`config.mk`:
```
export PLATFORM = asap7
export DESIGN_NAME = lfsr_descrambler_rx
export DESIGN_NICKNAME = d
export VERILOG_FILES = /design/src/rtl/lfsr_scrambler_pkg.sv /design/src/rtl/lfsr_keystream.sv /design/src/rtl/lfsr_descrambler_rx.sv
export SDC_FILE = /design/constraint.sdc
export NUM_CORES = 1
export LEC_CHECK = 0
export BUFFER_PORTS_ARGS = -buffer_cell BUFx2_ASAP7_75t_R
export CELL_PAD_IN_SITES_DETAIL_PLACEMENT = 0
export CELL_PAD_IN_SITES_GLOBAL_PLACEMENT = 2
export CORE_UTILIZATION = 40
export CORNER = BC
export CTS_CLUSTER_SIZE = 10
export DETAILED_ROUTE_END_ITERATION = 12
export PLACE_DENSITY_LB_ADDON = 0.1
export SLEW_MARGIN = 40
export SYNTH_ARGS = -nofsm -noshare
export SYNTH_HDL_FRONTEND = slang
export SYNTH_SLANG_ARGS = --single-unit
```
`constraint.sdc`:
```
# times in ps, capacitances in fF
create_clock -name clk -period 237 [get_ports clk]
set_input_delay 23.7 -clock clk [delete_from_list [all_inputs] [get_ports clk]]
set_output_delay 23.7 -clock clk [all_outputs]
set_load 0.5 [all_outputs]
```
`src/rtl/lfsr_scrambler_pkg.sv`:
```
// lfsr_scrambler_pkg
//   Definitions shared by the scrambler transmitter and the descrambler
//   receiver: default polynomial/seed, the LFSR next-state function and the
//   receiver frame-state encoding.
package lfsr_scrambler_pkg;

  // x^7 + x^6 + 1, loaded with all ones at frame start
  localparam logic [6:0] DEF_POLY = 7'h60;
  localparam logic [6:0] DEF_SEED = 7'h7F;

  typedef enum logic [0:0] {
    IDLE  = 1'b0,
    SHIFT = 1'b1
  } rx_state_e;

  // Left-shift LFSR step; the feedback bit is the XOR of the tapped bits.
  // Operands are zero-extended to 32 bits, so the caller keeps its low
  // LFSR_W bits of the result.
  function automatic logic [31:0] lfsr_next(input logic [31:0] state,
                                            input logic [31:0] poly);
    return {state[30:0], ^(state & poly)};
  endfunction

endpackage

```
`src/rtl/lfsr_keystream.sv`:
```
// lfsr_keystream
//   Keystream generator shared by the transmitter and the receiver.
//   Ports:
//     clk, rst  - clock, asynchronous active-high reset (lfsr <= SEED)
//     load_i    - treat the LFSR as SEED for the bit being processed
//     adv_i     - a bit is processed this cycle; step the LFSR
//     k_o       - keystream bit for the current bit (MSB of the LFSR)
module lfsr_keystream
  import lfsr_scrambler_pkg::*;
#(
  parameter int               LFSR_W = 7,
  parameter logic [LFSR_W-1:0] POLY  = DEF_POLY,
  parameter logic [LFSR_W-1:0] SEED  = DEF_SEED
) (
  input  logic clk,
  input  logic rst,
  input  logic load_i,
  input  logic adv_i,
  output logic k_o
);

  logic [LFSR_W-1:0] lfsr_q;
  logic [LFSR_W-1:0] lfsr_d;
  logic [LFSR_W-1:0] cur_s;

  // Current LFSR value; a load substitutes SEED for this very bit
  always_comb begin
    if (load_i) begin
      cur_s = SEED;
    end else begin
      cur_s = lfsr_q;
    end
  end

  assign k_o = cur_s[LFSR_W-1];

  // Next LFSR state: step from the (possibly reseeded) current value
  always_comb begin
    lfsr_d = lfsr_q;
    if (adv_i) begin
      lfsr_d = LFSR_W'(lfsr_next(32'(cur_s), 32'(POLY)));
    end else begin
      lfsr_d = lfsr_q;
    end
  end

  // LFSR register
  always_ff @(posedge clk or posedge rst) begin
    if (rst) begin
      lfsr_q <= SEED;
    end else begin
      lfsr_q <= lfsr_d;
    end
  end

endmodule

```
`src/rtl/lfsr_descrambler_rx.sv`:
```
// lfsr_descrambler_rx
//   Receive-side descrambler: regenerates the LFSR keystream, recovers
//   x = z ^ k, deserializes LSB-first into DATA_W-bit words and presents them
//   on a registered valid/ready output.
//   Ports:
//     clk, rst            - clock, asynchronous active-high reset
//     in_valid/in_bit     - scrambled serial input, always accepted
//     in_sync             - with in_valid: this bit is bit 0 of a new frame
//     out_valid/out_data  - recovered word, held until out_ready
//     out_ready           - consumer accepts the word
//     overflow            - sticky: a completed word was dropped
//     parity_err          - sticky parity mismatch (0 unless parity enabled)
//   Build option: define LFSR_DESCRAMBLER_PARITY_EN to expect one scrambled
//   even-parity bit after every word.
module lfsr_descrambler_rx
  import lfsr_scrambler_pkg::*;
#(
  parameter int                DATA_W = 8,
  parameter int                LFSR_W = 7,
  parameter logic [LFSR_W-1:0] POLY   = DEF_POLY,
  parameter logic [LFSR_W-1:0] SEED   = DEF_SEED
) (
  input  logic              clk,
  input  logic              rst,
  input  logic              in_valid,
  input  logic              in_bit,
  input  logic              in_sync,
  output logic              out_valid,
  output logic [DATA_W-1:0] out_data,
  input  logic              out_ready,
  output logic              overflow,
  output logic              parity_err
);

  localparam int CNT_W = $clog2(DATA_W + 1);
`ifdef LFSR_DESCRAMBLER_PARITY_EN
  // Slot DATA_W carries the parity bit
  localparam logic [CNT_W-1:0] LAST_CNT = CNT_W'(DATA_W);
`else
  localparam logic [CNT_W-1:0] LAST_CNT = CNT_W'(DATA_W - 1);
`endif
  localparam logic [CNT_W-1:0] CNT_ONE = CNT_W'(1);

  rx_state_e         state_q, state_d;
  logic [CNT_W-1:0]  bit_cnt_q, bit_cnt_d;
  logic [DATA_W-1:0] shift_q, shift_d;
  logic              out_valid_q, out_valid_d;
  logic [DATA_W-1:0] out_data_q, out_data_d;
  logic              overflow_q, overflow_d;
  logic              parity_err_q, parity_err_d;

  logic              proc_s;
  logic              sync_s;
  logic              k_s;
  logic              d_s;
  logic              done_s;
  logic [CNT_W-1:0]  slot_s;
  logic [DATA_W-1:0] word_s;

  assign sync_s = in_valid & in_sync;
  // In IDLE only a sync bit is processed; in SHIFT every valid bit is
  assign proc_s = in_valid & (in_sync | (state_q == SHIFT));

  lfsr_keystream #(
    .LFSR_W (LFSR_W),
    .POLY   (POLY),
    .SEED   (SEED)
  ) u_keystream (
    .clk    (clk),
    .rst    (rst),
    .load_i (sync_s),
    .adv_i  (proc_s),
    .k_o    (k_s)
  );

  assign d_s = in_bit ^ k_s;

  // Bit position of the current bit and the word with that bit inserted;
  // a sync bit drops any partial word and lands at position 0
  always_comb begin
    slot_s = bit_cnt_q;
    word_s = shift_q;
    if (sync_s) begin
      slot_s = {CNT_W{1'b0}};
      word_s = {DATA_W{1'b0}};
    end else begin
      slot_s = bit_cnt_q;
      word_s = shift_q;
    end
    for (int i = 0; i < DATA_W; i++) begin
      if (slot_s == CNT_W'(i)) begin
        word_s[i] = d_s;
      end else begin
        word_s[i] = word_s[i];
      end
    end
  end

  assign done_s = proc_s & (slot_s == LAST_CNT);

  // Frame state, bit counter and deserializer
  always_comb begin
    state_d   = state_q;
    bit_cnt_d = bit_cnt_q;
    shift_d   = shift_q;
    if (sync_s) begin
      state_d = SHIFT;
    end else begin
      state_d = state_q;
    end
    if (done_s) begin
      // Counter wraps; the LFSR keeps running into the next word
      bit_cnt_d = {CNT_W{1'b0}};
      shift_d   = {DATA_W{1'b0}};
    end else if (proc_s) begin
      bit_cnt_d = slot_s + CNT_ONE;
      shift_d   = word_s;
    end else begin
      bit_cnt_d = bit_cnt_q;
      shift_d   = shift_q;
    end
  end

  // Output register, handshake and sticky flags
  always_comb begin
    out_valid_d  = out_valid_q;
    out_data_d   = out_data_q;
    overflow_d   = overflow_q;
    parity_err_d = parity_err_q;
    if (done_s) begin
      if (!out_valid_q || out_ready) begin
        out_valid_d = 1'b1;
        out_data_d  = word_s;
      end else begin
        overflow_d = 1'b1;
      end
    end else if (out_valid_q && out_ready) begin
      out_valid_d = 1'b0;
    end else begin
      out_valid_d = out_valid_q;
    end
`ifdef LFSR_DESCRAMBLER_PARITY_EN
    // On the parity slot word_s is the finished data word and d_s the
    // descrambled parity bit
    if (done_s && ((^word_s) != d_s)) begin
      parity_err_d = 1'b1;
    end else begin
      parity_err_d = parity_err_q;
    end
`else
    parity_err_d = 1'b0;
`endif
  end

  // State registers
  always_ff @(posedge clk or posedge rst) begin
    if (rst) begin
      state_q      <= IDLE;
      bit_cnt_q    <= {CNT_W{1'b0}};
      shift_q      <= {DATA_W{1'b0}};
      out_valid_q  <= 1'b0;
      out_data_q   <= {DATA_W{1'b0}};
      overflow_q   <= 1'b0;
      parity_err_q <= 1'b0;
    end else begin
      state_q      <= state_d;
      bit_cnt_q    <= bit_cnt_d;
      shift_q      <= shift_d;
      out_valid_q  <= out_valid_d;
      out_data_q   <= out_data_d;
      overflow_q   <= overflow_d;
      parity_err_q <= parity_err_d;
    end
  end

  assign out_valid  = out_valid_q;
  assign out_data   = out_data_q;
  assign overflow   = overflow_q;
  assign parity_err = parity_err_q;

endmodule

```
`asap7_excerpts/config.mk`:
```
# Excerpt of asap7/config.mk
# The design's config.mk overrides what is set with ?=.
export DONT_USE_CELLS          = *x1p*_ASAP7* *xp*_ASAP7*
export DONT_USE_CELLS          += SDF* ICG*
export IO_PLACER_H             ?= M4
export IO_PLACER_V             ?= M5
export PLACE_DENSITY ?= 0.60
export MIN_ROUTING_LAYER       ?= M2
export MIN_CLK_ROUTING_LAYER   ?= M4
export MAX_ROUTING_LAYER       ?= M7
```
`asap7_excerpts/tech.lef`:
```
# Excerpt of asap7/lef/asap7_tech_1x_201209.lef
LAYER M2
  TYPE ROUTING ;
  DIRECTION HORIZONTAL ;
  WIDTH 0.018 ;
  PITCH 0.045 0.036 ;
END M2
LAYER M3
  TYPE ROUTING ;
  DIRECTION VERTICAL ;
  PITCH 0.036 ;
  WIDTH 0.018 ;
END M3
LAYER M4
  TYPE ROUTING ;
  DIRECTION HORIZONTAL ;
  PITCH 0.048 ;
  WIDTH 0.024 ;
END M4
LAYER M5
  TYPE ROUTING ;
  DIRECTION VERTICAL ;
  PITCH 0.048 ;
  WIDTH 0.024 ;
END M5
LAYER M6
  TYPE ROUTING ;
  DIRECTION HORIZONTAL ;
  PITCH 0.064 ;
  WIDTH 0.032 ;
END M6
LAYER M7
  TYPE ROUTING ;
  DIRECTION VERTICAL ;
  PITCH 0.064 ;
  WIDTH 0.032 ;
  TYPE ROUTING ;
  DIRECTION VERTICAL ;
END M7
# Excerpt of asap7/lef/asap7sc7p5t_28_R_1x_220121a.lef
SITE asap7sc7p5t
  CLASS CORE ;
  SIZE 0.054 BY 0.270 ;
END asap7sc7p5t
```
`asap7_excerpts/setRC.tcl`:
```
# Excerpt of asap7/setRC.tcl
# kohm/um and fF/um, for estimates until the routed wires are extracted.
set_layer_rc -layer M2 -resistance 4.62311E-02 -capacitance 1.84542E-01
set_layer_rc -layer M3 -resistance 3.63251E-02 -capacitance 1.53955E-01
set_layer_rc -layer M4 -resistance 2.03083E-02 -capacitance 1.89434E-01
set_layer_rc -layer M5 -resistance 1.93005E-02 -capacitance 1.71593E-01
set_layer_rc -layer M6 -resistance 1.18619E-02 -capacitance 1.76146E-01
set_layer_rc -layer M7 -resistance 1.25311E-02 -capacitance 1.47030E-01
set_wire_rc -signal -resistance 3.23151E-02 -capacitance 1.73323E-01
set_wire_rc -clock -resistance 5.13971E-02 -capacitance 1.44549E-01
```
`asap7_excerpts/cells.lib`:
```
/* Excerpt of the cell library that the flow read, with its values unchanged. Cells: for some kinds
   of gate, the type with the most instances after synthesis of the first run. Some cells of the
   worst setup path after layout of the first run are included. Some of that path's arcs have their
   delay table, with only the index points near the path's slews and loads. Where several tables fit
   an arc's edges, the slowest sets its delay; tables that set no delay on this path are left out.
   All files have the units and conditions of the first. Other cells, attributes and tables are
   omitted. */
/* asap7/lib/NLDM/asap7sc7p5t_AO_RVT_FF_nldm_211120.lib.gz */
library (asap7sc7p5t_AO_RVT_FF_nldm_211120) {
  delay_model : table_lookup;
  capacitive_load_unit (1,ff);
  leakage_power_unit : "1pW";
  time_unit : "1ps";
  voltage_unit : "1V";
  input_threshold_pct_fall : 50;
  input_threshold_pct_rise : 50;
  nom_temperature : 0;
  nom_voltage : 0.77;
  output_threshold_pct_fall : 50;
  output_threshold_pct_rise : 50;
  slew_lower_threshold_pct_fall : 10;
  slew_lower_threshold_pct_rise : 10;
  slew_upper_threshold_pct_fall : 90;
  slew_upper_threshold_pct_rise : 90;
  operating_conditions (PVT_0P77V_0C) {
    process : 1;
    temperature : 0;
    voltage : 0.77;
  }
  lu_table_template (delay_template_7x7_x1) {
    variable_1 : input_net_transition;
    variable_2 : total_output_net_capacitance;
  }
  cell (AO21x2_ASAP7_75t_R) {
    area : 0.10206;
    pin (Y) {
      direction : output;
      function : "(A1 * A2) + (B)";
      timing () {
        related_pin : "B";
        timing_sense : positive_unate;
        timing_type : combinational;
        when : "(!A1 * A2)";
        cell_rise (delay_template_7x7_x1) {
          index_1 ("5, 10, 20");
          index_2 ("1.44, 2.88");
          values ( \
            "11.8225, 14.0856", \
            "13.3961, 15.6574", \
            "15.9764, 18.2653" \
          );
        }
      }
    }
    pin (A1) {
      direction : input;
      capacitance : 0.619635;
    }
    pin (A2) {
      direction : input;
      capacitance : 0.635558;
    }
    pin (B) {
      direction : input;
      capacitance : 0.635811;
    }
  }
}
/* asap7/lib/NLDM/asap7sc7p5t_INVBUF_RVT_FF_nldm_220122.lib.gz */
library (asap7sc7p5t_INVBUF_RVT_FF_nldm_211120) {
  cell (INVx1_ASAP7_75t_R) {
    area : 0.04374;
    leakage_power () {
      value : 32.6162;
    }
    pin (Y) {
      direction : output;
      function : "!A";
    }
    pin (A) {
      direction : input;
      capacitance : 0.683716;
    }
  }
}
/* asap7/lib/NLDM/asap7sc7p5t_OA_RVT_FF_nldm_211120.lib.gz */
library (asap7sc7p5t_OA_RVT_FF_nldm_211120) {
  cell (OAI21x1_ASAP7_75t_R) {
    area : 0.11664;
    leakage_power () {
      value : 91.5746;
    }
    pin (Y) {
      direction : output;
      function : "(!A1 * !A2) + (!B)";
    }
    pin (A1) {
      direction : input;
      capacitance : 1.23921;
    }
    pin (A2) {
      direction : input;
      capacitance : 1.07892;
    }
    pin (B) {
      direction : input;
      capacitance : 1.37889;
    }
  }
}
/* asap7/lib/NLDM/asap7sc7p5t_SIMPLE_RVT_FF_nldm_211120.lib.gz */
library (asap7sc7p5t_SIMPLE_RVT_FF_nldm_250407) {
  lu_table_template (delay_template_7x7) {
    variable_1 : input_net_transition;
    variable_2 : total_output_net_capacitance;
  }
  cell (AND2x2_ASAP7_75t_R) {
    area : 0.08748;
    pin (Y) {
      direction : output;
      function : "(A * B)";
      timing () {
        related_pin : "B";
        timing_sense : positive_unate;
        timing_type : combinational;
        cell_rise (delay_template_7x7) {
          index_1 ("10, 20");
          index_2 ("1.44, 2.88");
          values ( \
            "16.0074, 18.5079", \
            "18.674, 21.1732" \
          );
        }
      }
    }
    pin (A) {
      direction : input;
      capacitance : 0.565527;
    }
    pin (B) {
      direction : input;
      capacitance : 0.577011;
    }
  }
  cell (NOR2x1_ASAP7_75t_R) {
    area : 0.08748;
    pin (Y) {
      direction : output;
      function : "(!A * !B)";
      timing () {
        related_pin : "B";
        timing_sense : negative_unate;
        timing_type : combinational;
        cell_rise (delay_template_7x7) {
          index_1 ("40, 80, 160");
          index_2 ("1.44, 2.88");
          values ( \
            "15.1058, 20.9371", \
            "19.3293, 27.0275", \
            "24.9336, 34.8863" \
          );
        }
      }
    }
    pin (A) {
      direction : input;
      capacitance : 1.08944;
    }
    pin (B) {
      direction : input;
      capacitance : 1.10419;
    }
  }
}
/* asap7/lib/NLDM/asap7sc7p5t_SEQ_RVT_FF_nldm_220123.lib */
library (asap7sc7p5t_SEQ_RVT_FF_nldm_220123) {
  lu_table_template (delay_template_7x7) {
    variable_1 : input_net_transition;
    variable_2 : total_output_net_capacitance;
  }
  cell (DFFASRHQNx1_ASAP7_75t_R) {
    area : 0.37908;
    leakage_power () {
      value : 190.671;
    }
    pin (QN) {
      direction : output;
      function : "IQN";
      timing () {
        related_pin : "CLK";
        timing_sense : non_unate;
        timing_type : rising_edge;
        cell_fall (delay_template_7x7) {
          index_1 ("10, 20, 40");
          index_2 ("5.76, 11.52, 23.04");
          values ( \
            "57.9249, 73.4601, 101.169", \
            "60.73, 76.2625, 103.966", \
            "64.8754, 80.4174, 108.155" \
          );
        }
      }
    }
    pin (CLK) {
      direction : input;
      capacitance : 0.503152;
    }
    pin (D) {
      direction : input;
      capacitance : 0.623429;
    }
    pin (RESETN) {
      direction : input;
      capacitance : 0.802909;
    }
    pin (SETN) {
      direction : input;
      capacitance : 1.16446;
    }
    ff (IQN,IQNN) {
      clear : "!SETN";
      clocked_on : "CLK";
      next_state : "!D";
      preset : "!RESETN";
    }
  }
}
```
# Cells and area after synthesis of the first run, for the excerpt's cell types
# synth_cells_by_type
cell	count	total_area_um2
DFFASRHQNx1	29	10.993
INVx1	20	0.875
OAI21x1	10	1.166
AND2x2	7	0.612
NOR2x1	4	0.350
AO21x2	2	0.204
types not in the excerpt (26)	78	8.252
total	150	22.453

# Cell delays on the worst setup path of the routed design of the first run
# With extracted wires. A load is pins plus wire; the timer also models wire resistance, so a delay can differ from the table's value at that load.
# layout_path_start
path_type	reg2reg
launch_clk_at_ps	36.2
# layout_arcs
cell	arc	edge_in_out	wire_delay_in_ps	in_slew_ps	fanout	output_load_fF	arc_delay_ps	t_out_ps
DFFASRHQNx1	CLK -> QN	rise -> fall	0.0	20.1	9	7.27	64.4	100.5
NOR2x1	B -> Y	fall -> rise	1.0	49.6	3	2.28	19.7	121.2
AND4x2	D -> Y	rise -> rise	0.1	26.2	8	7.17	38.8	160.1
AND2x2	A -> Y	rise -> rise	1.1	31.0	4	3.84	22.6	183.9
AND2x2	B -> Y	rise -> rise	0.3	16.5	1	0.73	16.5	200.7
AO21x2	B -> Y	rise -> rise	0.1	6.6	1	0.67	11.1	211.9
# layout_capture
arrival_ps	211.9
required_time_ps	262.6
path_slack_ps	50.6

==> results of run 1 <==
==> layout by cell type, fill, tap and decap left out, types with 2 or more instances in the layout <==
cell,count
NOR2x1,4
OA21x2,7
AOI22x1,6
AO32x1,2
AOI21x1,4
AND3x1,3
AND2x4,2
OR5x1,2
OAI22x1,6
OR3x1,5
OR3x2,2
OAI21x1,10
NAND2x1,9
TIEHIx1,29
BUFx3,2
OR2x2,5
INVx1,20
AND2x2,7
BUFx2,21
DFFASRHQNx1,29
AO21x2,2
AO21x1,8
==> state kept, by name, indices dropped and copies added, names as in the netlist <==
name,count
shift_q,7
overflow,1
u_keystream.lfsr_q,7
bit_cnt_q,4
out_valid,1
out_data,8
state_q,1
==> per-stage QoR <==
step	cell area, um^2	hold WS [ps]	power (W)	setup WS, ps	util
2_1_floorplan	23.7	33.7	0.000468	69.7	-
3_3_place_gp	25.9	37.0	0.000513	56.8	0.477
3_5_place_dp	25.9	37.3	0.000515	53.6	0.477
4_1_cts	26.6	3.99	0.000635	50.5	0.489
5_1_grt	26.6	2.85	0.000654	44.9	0.489
6_report	26.6	4.79	0.000630	50.6	0.489
==> per-layer routing <==
layer	vias to the layer above	GRT usage	part of all wire
M2	856	0.132	0.38
M5	0	0.0211	0.029
M7	-	0	0
M6	0	0	0
M1	566	-	-
M4	14	0.0234	0.079
M3	67	0.121	0.51
==> power breakdown <==
part | switching, W | leakage [nW] | internal [W]
Sequential | 0.0000450 | 3.33 | 0.000228
Clock | 0.0000667 | 0.462 | 0.0000548
Combinational | 0.000116 | 8.38 | 0.000120
==> worst register-to-register path: stages (launching register included) <==
cell	delay, ps
DFFASRHQNx1	64
NOR2x1	21
AND4x2	39
AND2x2	24
AND2x2	17
AO21x2	11
==> synth_stat cells, types with 2 or more instances <==
master	instances	share of area
OR3x2	2	0.0091
AND3x1	3	0.012
NAND2x1	9	0.035
OA21x2	7	0.032
AND2x2	7	0.027
OR2x2	5	0.019
OR3x1	5	0.019
AOI22x1	6	0.039
AO21x2	2	0.0091
AND2x4	2	0.013
INVx1	20	0.039
OAI21x1	10	0.052
BUFx3	3	0.012
AO32x1	2	0.010
NOR2x1	4	0.016
OAI22x1	6	0.039
AOI21x1	4	0.021
OR5x1	2	0.010
AO21x1	8	0.031
DFFASRHQNx1	29	0.49
BUFx2	3	0.0097
==> cell families after synthesis <==
kind of cell	count (synthesis)	synth area share
compound gates	47	0.244
simple gates	44	0.188
flops	29	0.490
buf+inv	27	0.0669
other cells	2	0.00390
xor+xnor	1	0.00714
==> cell type report <==
| class | count | area (um^2) | area share |
|---|---|---|---|
| Sequential cell | 29 | 11.0 | 0.414 |
| Inverter | 20 | 0.875 | 0.0329 |
| Tie cell | 30 | 1.31 | 0.0494 |
| Clock inverter | 1 | 0.0729 | 0.00274 |
| Tap cell | 54 | 1.57 | 0.0592 |
| Timing Repair Buffer | 17 | 1.27 | 0.0477 |
| Clock buffer | 7 | 0.612 | 0.0230 |
| Multi-Input combinational cell | 92 | 9.87 | 0.371 |
==> worst max path at each step <==
stage	to	slack (ps)	cells past startpoint
2_1_floorplan	bit_cnt_q[2]	70	6
3_3_place_gp	out_data[7]	57	5
3_5_place_dp	out_data[7]	54	5
4_1_cts	out_data[7]	50	5
5_1_grt	out_data[7]	45	5
6_report	out_data[7]	51	5
==> metrics.csv, run 1 <==
stage;metric;value;unit
pwr;pwr/cell area;23700;mW/mm^2
die;die width;9.49;um
critical_path;reg2reg end;out_data[7];
cells_and_area;share of post-route cells with drive strength above 1;0.286;
outcome;status;complete, no violations;
clock_network;root buffer cell;BUFx2;
clock_network;Max clock buf depth;2;
clock_network;Sink Count;29;
critical_path;critical path type;flip-flop to flip-flop;
critical_path;crit-path leading delay family;simple AND/OR/NAND/NOR gates;
cells_and_area;fill cell count;305;
route;via count;1503;
critical_path;Critical Path AT;212;ps
clock_network;H-tree depth;2;
cells_and_area;Syn-to-layout area delta;18.4;%
placed_design;post-detail-place hpwl;310;um
logic_synthesis;ys flop type;DFFASRHQNx1;
timing;Final period util;0.786;
critical_path;Crit. End Element;flip-flop;
timing;Setup Skew;3.18;ps
placed_design;Port Buf Inserts;15;
critical_path;CP max stage delay;64;ps
critical_path;Data required, critical path;263;ps
grt;total gr overflow;0;
cells_and_area;final net count;201;
route;Final ANT Viol Nets;0;
critical_path;CP max FO;9;
die;total core area;54.3;um^2
min_path;hold crit path type;input port to flip-flop;
logic_synthesis;syn_area_per_cell;0.150;um^2
route;Total Wirelength;407;um
clock_network;CTS resizes;0;
die;die area;90.1;um^2
clock_network;CTS Hold Bufs;0;
pwr;static leakage;12.2;nW
die;Die Ht;9.49;um
route;First-pass DRT Iterations;3;
clock_network;Worst-path clk slew;21;ps
placed_design;Placer Congestion;0.525;
critical_path;Worst Setup Start Kind;flip-flop;
logic_synthesis;Syn Inst Count;150;
placed_design;placed insts;242;
clock_network;Clk Latency, worst-skew pair;37;ps
die;row count;27;
cells_and_area;non-filler cells, final;250;
timing;final hold vios;0;
critical_path;worst r2r src;bit_cnt_q[0];
route;wl on M2;156;um
route;routed length on M3;206;um
critical_path;R2R setup slack;51;ps
job;number of max-cap violations;0;
timing;setup TNS;0;ps
logic_synthesis;post-synthesis sequential area ratio;0.490;
clock_network;CTS Buf Count;5;
die;IO Count;17;
route;Via density;6.01;
route;Initial DRC Count;38;
timing;Period minus WS final;186;ps
grt;vias in the first global route;1412;
critical_path;crit-path most repeated cell;AND2x2;
critical_path;worst-case reg-to-reg path depth;5;
cells_and_area;diode count;0;
logic_synthesis;Post-synth ARST share;1.00;
timing;Slew @ Worst Pin;115;ps
logic_synthesis;number of synthesized register bits;29;
critical_path;worst path bufs/invs;0;
logic_synthesis;Post-Syn Area;22.5;um^2
timing;Max Slew Vio Count;0;
critical_path;Slowest-stage cell, CP;DFFASRHQNx1;
logic_synthesis;Cell variety after synth;32;
grt;All-Layer GR Usage;0.0610;
critical_path;crit path launch;bit_cnt_q[0];
route;M4 routed WL;32;um
timing;RSZ-0062 raised after global routing;no;
die;Initial Utilization;0.413;
grt;first-pass GRT wire length;681;um
timing;fmax;5370;MHz
route;Post-route DRC;0;
min_path;Worst Min Path Start;out_ready;
logic_synthesis;Synth warnings;1;
timing;Final Setup Violations;0;
grt;largest net degree at the start of global routing;16;
clock_network;CTS tree;done;
timing;Slew HR;0.641;
min_path;worst hold path depth;3;
critical_path;CP Cell Sequence;NOR2x1, AND4x2, AND2x2, AND2x2, AO21x2;
route;WL/cell;1.63;um
pwr;Worst VDD drop;3.46;mV
clock_network;Setup Fix Bufs, Post-CTS;0;
min_path;WHS Endpoint;out_valid;
(Power assumes the default switching activity.)
==> run 2, diff against run 1 <==
- CORE_UTILIZATION: 40 -> 36
- clock period: 237 -> 170 ps (I/O delays scaled with it)
==> run 2 against run 1 <==
  * Critical path depth is the same
  * Sequential share of layout area shrank 2.8 points
  * Routed wire length grew 2.2%
  * Sequential power grew 36%
  * Clock skew shrank 0.52 ps
  * Total power grew 52%
  * Worst hold slack lost 1.8 ps
  * Count of clock-buffer cells in the layout grew 1
  * Global-route usage shrank 0.54 points
  * Die area grew 8.7%
  * Non-clock buffer count grew 17
  * Sequential cell count is the same
  * Critical path type unchanged
  * Critical endpoint is now shift_q[5]
  * Highest routed layer unchanged
==> metrics.csv, run 2 (synthesis results as in run 1) <==
stage;metric;value;unit
clock_network;Sink Count;29;
timing;Setup Skew;2.66;ps
clock_network;root buffer cell;BUFx2;
grt;All-Layer GR Usage;0.0556;
route;Initial DRC Count;42;
clock_network;CTS tree;done;
clock_network;H-tree depth;2;
route;Via density;5.78;
clock_network;Clk Latency, worst-skew pair;36;ps
die;die width;9.90;um
timing;Period minus WS final;167;ps
placed_design;Port Buf Inserts;15;
route;First-pass DRT Iterations;2;
cells_and_area;max FFs per register;8;
die;row count;28;
timing;post-route setup slack;2.84;ps
placed_design;post-detail-place hpwl;332;um
cells_and_area;most frequent cells in the layout;DFFASRHQNx1 (29), TIEHIx1 (29), INVx1 (20), BUFx2 (20), BUFx3 (18);
die;total core area;59.2;um^2
grt;total gr overflow;0;
route;Post-route DRC;0;
grt;first-pass GRT wire length;679;um
pwr;pwr/cell area;33600;mW/mm^2
critical_path;Data required, critical path;192;ps
route;Final ANT Viol Nets;0;
timing;RSZ-0062 raised after global routing;no;
timing;Final Setup Violations;0;
clock_network;CTS Hold Bufs;0;
route;Total Wirelength;416;um
cells_and_area;diode count;0;
min_path;hold crit path type;input port to async pin;
critical_path;Critical Path AT;189;ps
outcome;status;complete, no violations;
clock_network;Worst-path clk slew;21;ps
critical_path;worst-case reg-to-reg path depth;5;
pwr;Worst VDD drop;5.72;mV
die;die area;98.0;um^2
route;wl on M2;165;um
route;M4 routed WL;23;um
critical_path;Crit. End Element;flip-flop;
die;Die Ht;9.90;um
grt;vias in the first global route;1390;
cells_and_area;fill cell count;323;
timing;Final period util;0.983;
route;WL/cell;1.55;um
clock_network;CTS Buf Count;5;
critical_path;critical path type;flip-flop to flip-flop;
timing;Slew @ Worst Pin;77.0;ps
job;number of max-cap violations;0;
placed_design;placed instance area;27.4;um^2
timing;setup TNS;0;ps
die;Initial Utilization;0.379;
placed_design;Placer Congestion;0.562;
grt;largest net degree at the start of global routing;14;
route;routed length on M3;211;um
clock_network;Max clock buf depth;2;
cells_and_area;design area;28.5;um^2
critical_path;Worst Setup Start Kind;flip-flop;
timing;Slew HR;0.759;
die;IO Count;17;
timing;fmax;5980;MHz
cells_and_area;Syn-to-layout area delta;27.0;%
timing;final hold vios;0;
timing;worst hold margin;2.95;ps
critical_path;CP max FO;6;
cells_and_area;final net count;218;
route;via count;1556;
placed_design;pre-CTS setup slack;6.77;ps
pwr;static leakage;14.3;nW
cells_and_area;final core area utilization;0.482;
cells_and_area;share of post-route cells with drive strength above 1;0.347;
timing;Max Slew Vio Count;0;
run 2: per-layer routing:
| metal | global-route usage | up-vias | share of wire |
|---|---|---|---|
| M7 | 0 | - | 0 |
| M4 | 0.0207 | 17 | 0.055 |
| M1 | - | 600 | - |
| M2 | 0.120 | 875 | 0.40 |
| M3 | 0.109 | 64 | 0.51 |
| M5 | 0.0228 | 0 | 0.038 |
| M6 | 0 | 0 | 0 |
run 2: worst max-delay path: stages (launching register included):
cell         delay (ps)
DFFASRHQNx1          56
BUFx3                21
OR5x1                37
NAND2x1              13
OAI21x1              14
OAI22x1              12
run 2: final timing paths:
kind,start,slack (ps),endpoint
hold / removal,rst,3,u_keystream.lfsr_q[6]
setup / recovery,bit_cnt_q[2],3,shift_q[5]
setup reg to reg,bit_cnt_q[2],3,shift_q[5]
min in group clk,out_ready,9,out_valid
hold reg to reg,overflow,37,overflow
max in group asynchronous,rst,122,shift_q[5]
run 2: repair_timing:
action,in CTS,in global routing
gates resized for setup,0,2
endpoints found under the setup margin,0,2
endpoints found under the hold margin,0,0
setup buffers,0,1
run 2: power breakdown:
| group | internal [W] | switching [W] | leakage, nW |
|---|---|---|---|
| combinational | 0.000192 | 0.000175 | 10.2 |
| clock | 0.000131 | 0.0000883 | 0.750 |
| sequential | 0.000317 | 0.0000542 | 3.33 |
| total | 0.000641 | 0.000318 | 14.3 |
run 2: cell type report:
| cell class | instances | area (um^2) | area share |
|---|---|---|---|
| Inverter | 20 | 0.875 | 0.0307 |
| Tap cell | 56 | 1.63 | 0.0573 |
| Timing Repair Buffer | 34 | 2.81 | 0.0987 |
| Sequential cell | 29 | 11.0 | 0.385 |
| Multi-Input combinational cell | 92 | 9.94 | 0.349 |
| Clock buffer | 8 | 0.948 | 0.0332 |
| Tie cell | 30 | 1.31 | 0.0460 |
run 2: stage by stage:
stage | total power [W] | std cells
CTS | 0.000962 | 268
detailed placement | 0.000744 | 260
global placement | 0.000742 | 260
global route | 0.000993 | 269
floorplan | 0.000653 | 178
finish | 0.000958 | 269
==> run 3, diff against run 2 <==
- CELL_PAD_IN_SITES_DETAIL_PLACEMENT: 0 -> 2
==> run 3 against run 2 <==
  * First-iteration DRC count shrank 57%
  * Sequential cell count unchanged
  * Register-to-register slack about the same
  * Routed wire length is 17% higher
  * Via count increased by 1.5%
  * Setup slack got worse by 0.75 ps
  * Critical path type unchanged
  * Critical endpoint unchanged
==> metrics.csv, run 3 (synthesis results as in run 1) <==
stage;metric;value;unit
min_path;hold crit path type;input port to async pin;
critical_path;Crit. End Element;flip-flop;
die;IO Count;17;
clock_network;root buffer cell;BUFx2;
placed_design;Port Buf Inserts;15;
timing;Period minus WS final;168;ps
route;via count;1579;
critical_path;worst r2r src;bit_cnt_q[2];
clock_network;Worst-path clk slew;21;ps
placed_design;pre-CTS setup slack;6.29;ps
die;row count;28;
die;total core area;59.2;um^2
critical_path;R2R setup slack;2;ps
grt;vias in the first global route;1606;
grt;first-pass GRT wire length;794;um
route;Initial DRC Count;18;
critical_path;critical path type;flip-flop to flip-flop;
die;die area;98.0;um^2
critical_path;worst path bufs/invs;1;
clock_network;Max clock buf depth;2;
cells_and_area;share of post-route cells with drive strength above 1;0.358;
placed_design;post-detail-place hpwl;399;um
timing;setup TNS;0;ps
clock_network;H-tree depth;2;
clock_network;Sink Count;29;
route;First-pass DRT Iterations;2;
cells_and_area;design area;28.7;um^2
route;Post-route DRC;0;
critical_path;Data required, critical path;193;ps
critical_path;crit-path leading delay family;flip-flops;
die;die width;9.90;um
critical_path;Worst Setup Start Kind;flip-flop;
grt;All-Layer GR Usage;0.0645;
critical_path;CP max stage delay;57;ps
timing;RSZ-0062 raised after global routing;yes;
outcome;status;complete, no violations;
placed_design;Placer Congestion;0.562;
cells_and_area;final net count;220;
timing;Final period util;0.988;
route;Via density;5.83;
pwr;Worst VDD drop;5.93;mV
cells_and_area;most frequent cells in the layout;DFFASRHQNx1 (29), TIEHIx1 (29), INVx1 (20), BUFx2 (20), BUFx3 (20);
cells_and_area;final core area utilization;0.485;
placed_design;placed instance area;27.4;um^2
critical_path;Critical Path AT;190;ps
grt;largest net degree at the start of global routing;14;
pwr;static leakage;14.5;nW
route;WL/cell;1.79;um
critical_path;CP Cell Sequence;BUFx3, OR5x1, NAND2x1, OAI21x1, OAI22x1;
critical_path;Slowest-stage cell, CP;DFFASRHQNx1;
timing;final hold vios;0;
pwr;pwr/cell area;34100;mW/mm^2
cells_and_area;Syn-to-layout area delta;27.9;%
clock_network;Clk Latency, worst-skew pair;36;ps
critical_path;reg2reg end;shift_q[5];
timing;Slew @ Worst Pin;76.6;ps
cells_and_area;fill cell count;390;
job;number of max-cap violations;0;
critical_path;CP max FO;6;
timing;post-route setup slack;2.09;ps
die;Initial Utilization;0.379;
die;Die Ht;9.90;um
clock_network;CTS Buf Count;5;
route;Final ANT Viol Nets;0;
timing;Final Setup Violations;0;
timing;Slew HR;0.760;
route;Total Wirelength;486;um
timing;Setup Skew;2.84;ps
cells_and_area;diode count;0;
cells_and_area;max FFs per register;8;
clock_network;CTS Hold Bufs;0;
clock_network;CTS tree;done;
timing;Max Slew Vio Count;0;
grt;total gr overflow;0;
pwr;total power;0.000980;W
timing;fmax;5960;MHz
critical_path;worst-case reg-to-reg path depth;5;
## run 3: worst max path at each step
stage                       startpoint            to  slack, ps  depth (start not counted)
after floorplan                state_q  bit_cnt_q[2]          3                          6
after global placement       out_valid   out_data[7]          7                          5
after detailed placement     out_valid   out_data[7]          6                          5
after CTS                 bit_cnt_q[2]   out_data[7]          3                          5
after global routing      bit_cnt_q[2]    shift_q[5]         -1                          5
final                     bit_cnt_q[2]    shift_q[5]          2                          5
## run 3: worst register-to-register path, stage by stage, from the launching register on
cell and delay (ps):
DFFASRHQNx1 57, BUFx3 21, OR5x1 37, NAND2x1 13, OAI21x1 14, OAI22x1 12
## run 3: report_power, final
| group | internal, W | switching, W | leakage [nW] |
|---|---|---|---|
| combinational | 0.000203 | 0.000183 | 10.4 |
| sequential | 0.000317 | 0.0000565 | 3.33 |
| clock | 0.000131 | 0.0000886 | 0.750 |
| total | 0.000651 | 0.000329 | 14.5 |
## run 3: per-layer routing
metal	up-vias	share of wire	GRT usage	wire length [um]
M1	604	-	-	-
M2	897	0.39	0.138	190
M3	63	0.54	0.140	261
M4	15	0.041	0.0161	20
M5	0	0.029	0.0181	14
M6	0	0	0	0
M7	-	0	0	0
## run 3: area by class of cell
type | instances | area [um^2] | area share
Tap cell | 56 | 1.63 | 0.0569
Sequential cell | 29 | 11.0 | 0.383
Inverter | 20 | 0.875 | 0.0305
Tie cell | 30 | 1.31 | 0.0457
Clock buffer | 8 | 0.948 | 0.0330
Multi-Input combinational cell | 92 | 9.96 | 0.347
Timing Repair Buffer | 36 | 2.99 | 0.104
## run 3: metrics by stage
stage	instances	hold slack (ps)
after floorplan	178	27.0
after global placement	260	36.7
after global routing	271	3.80
final	271	2.46
after detailed placement	260	37.9
after CTS	268	3.32
## run 3: what timing repair did
action                                 CTS  global route
endpoints found under the hold margin    0             0
setup buffers                            0             3
resized for setup                        0             3
setup endpoints to repair                0             6
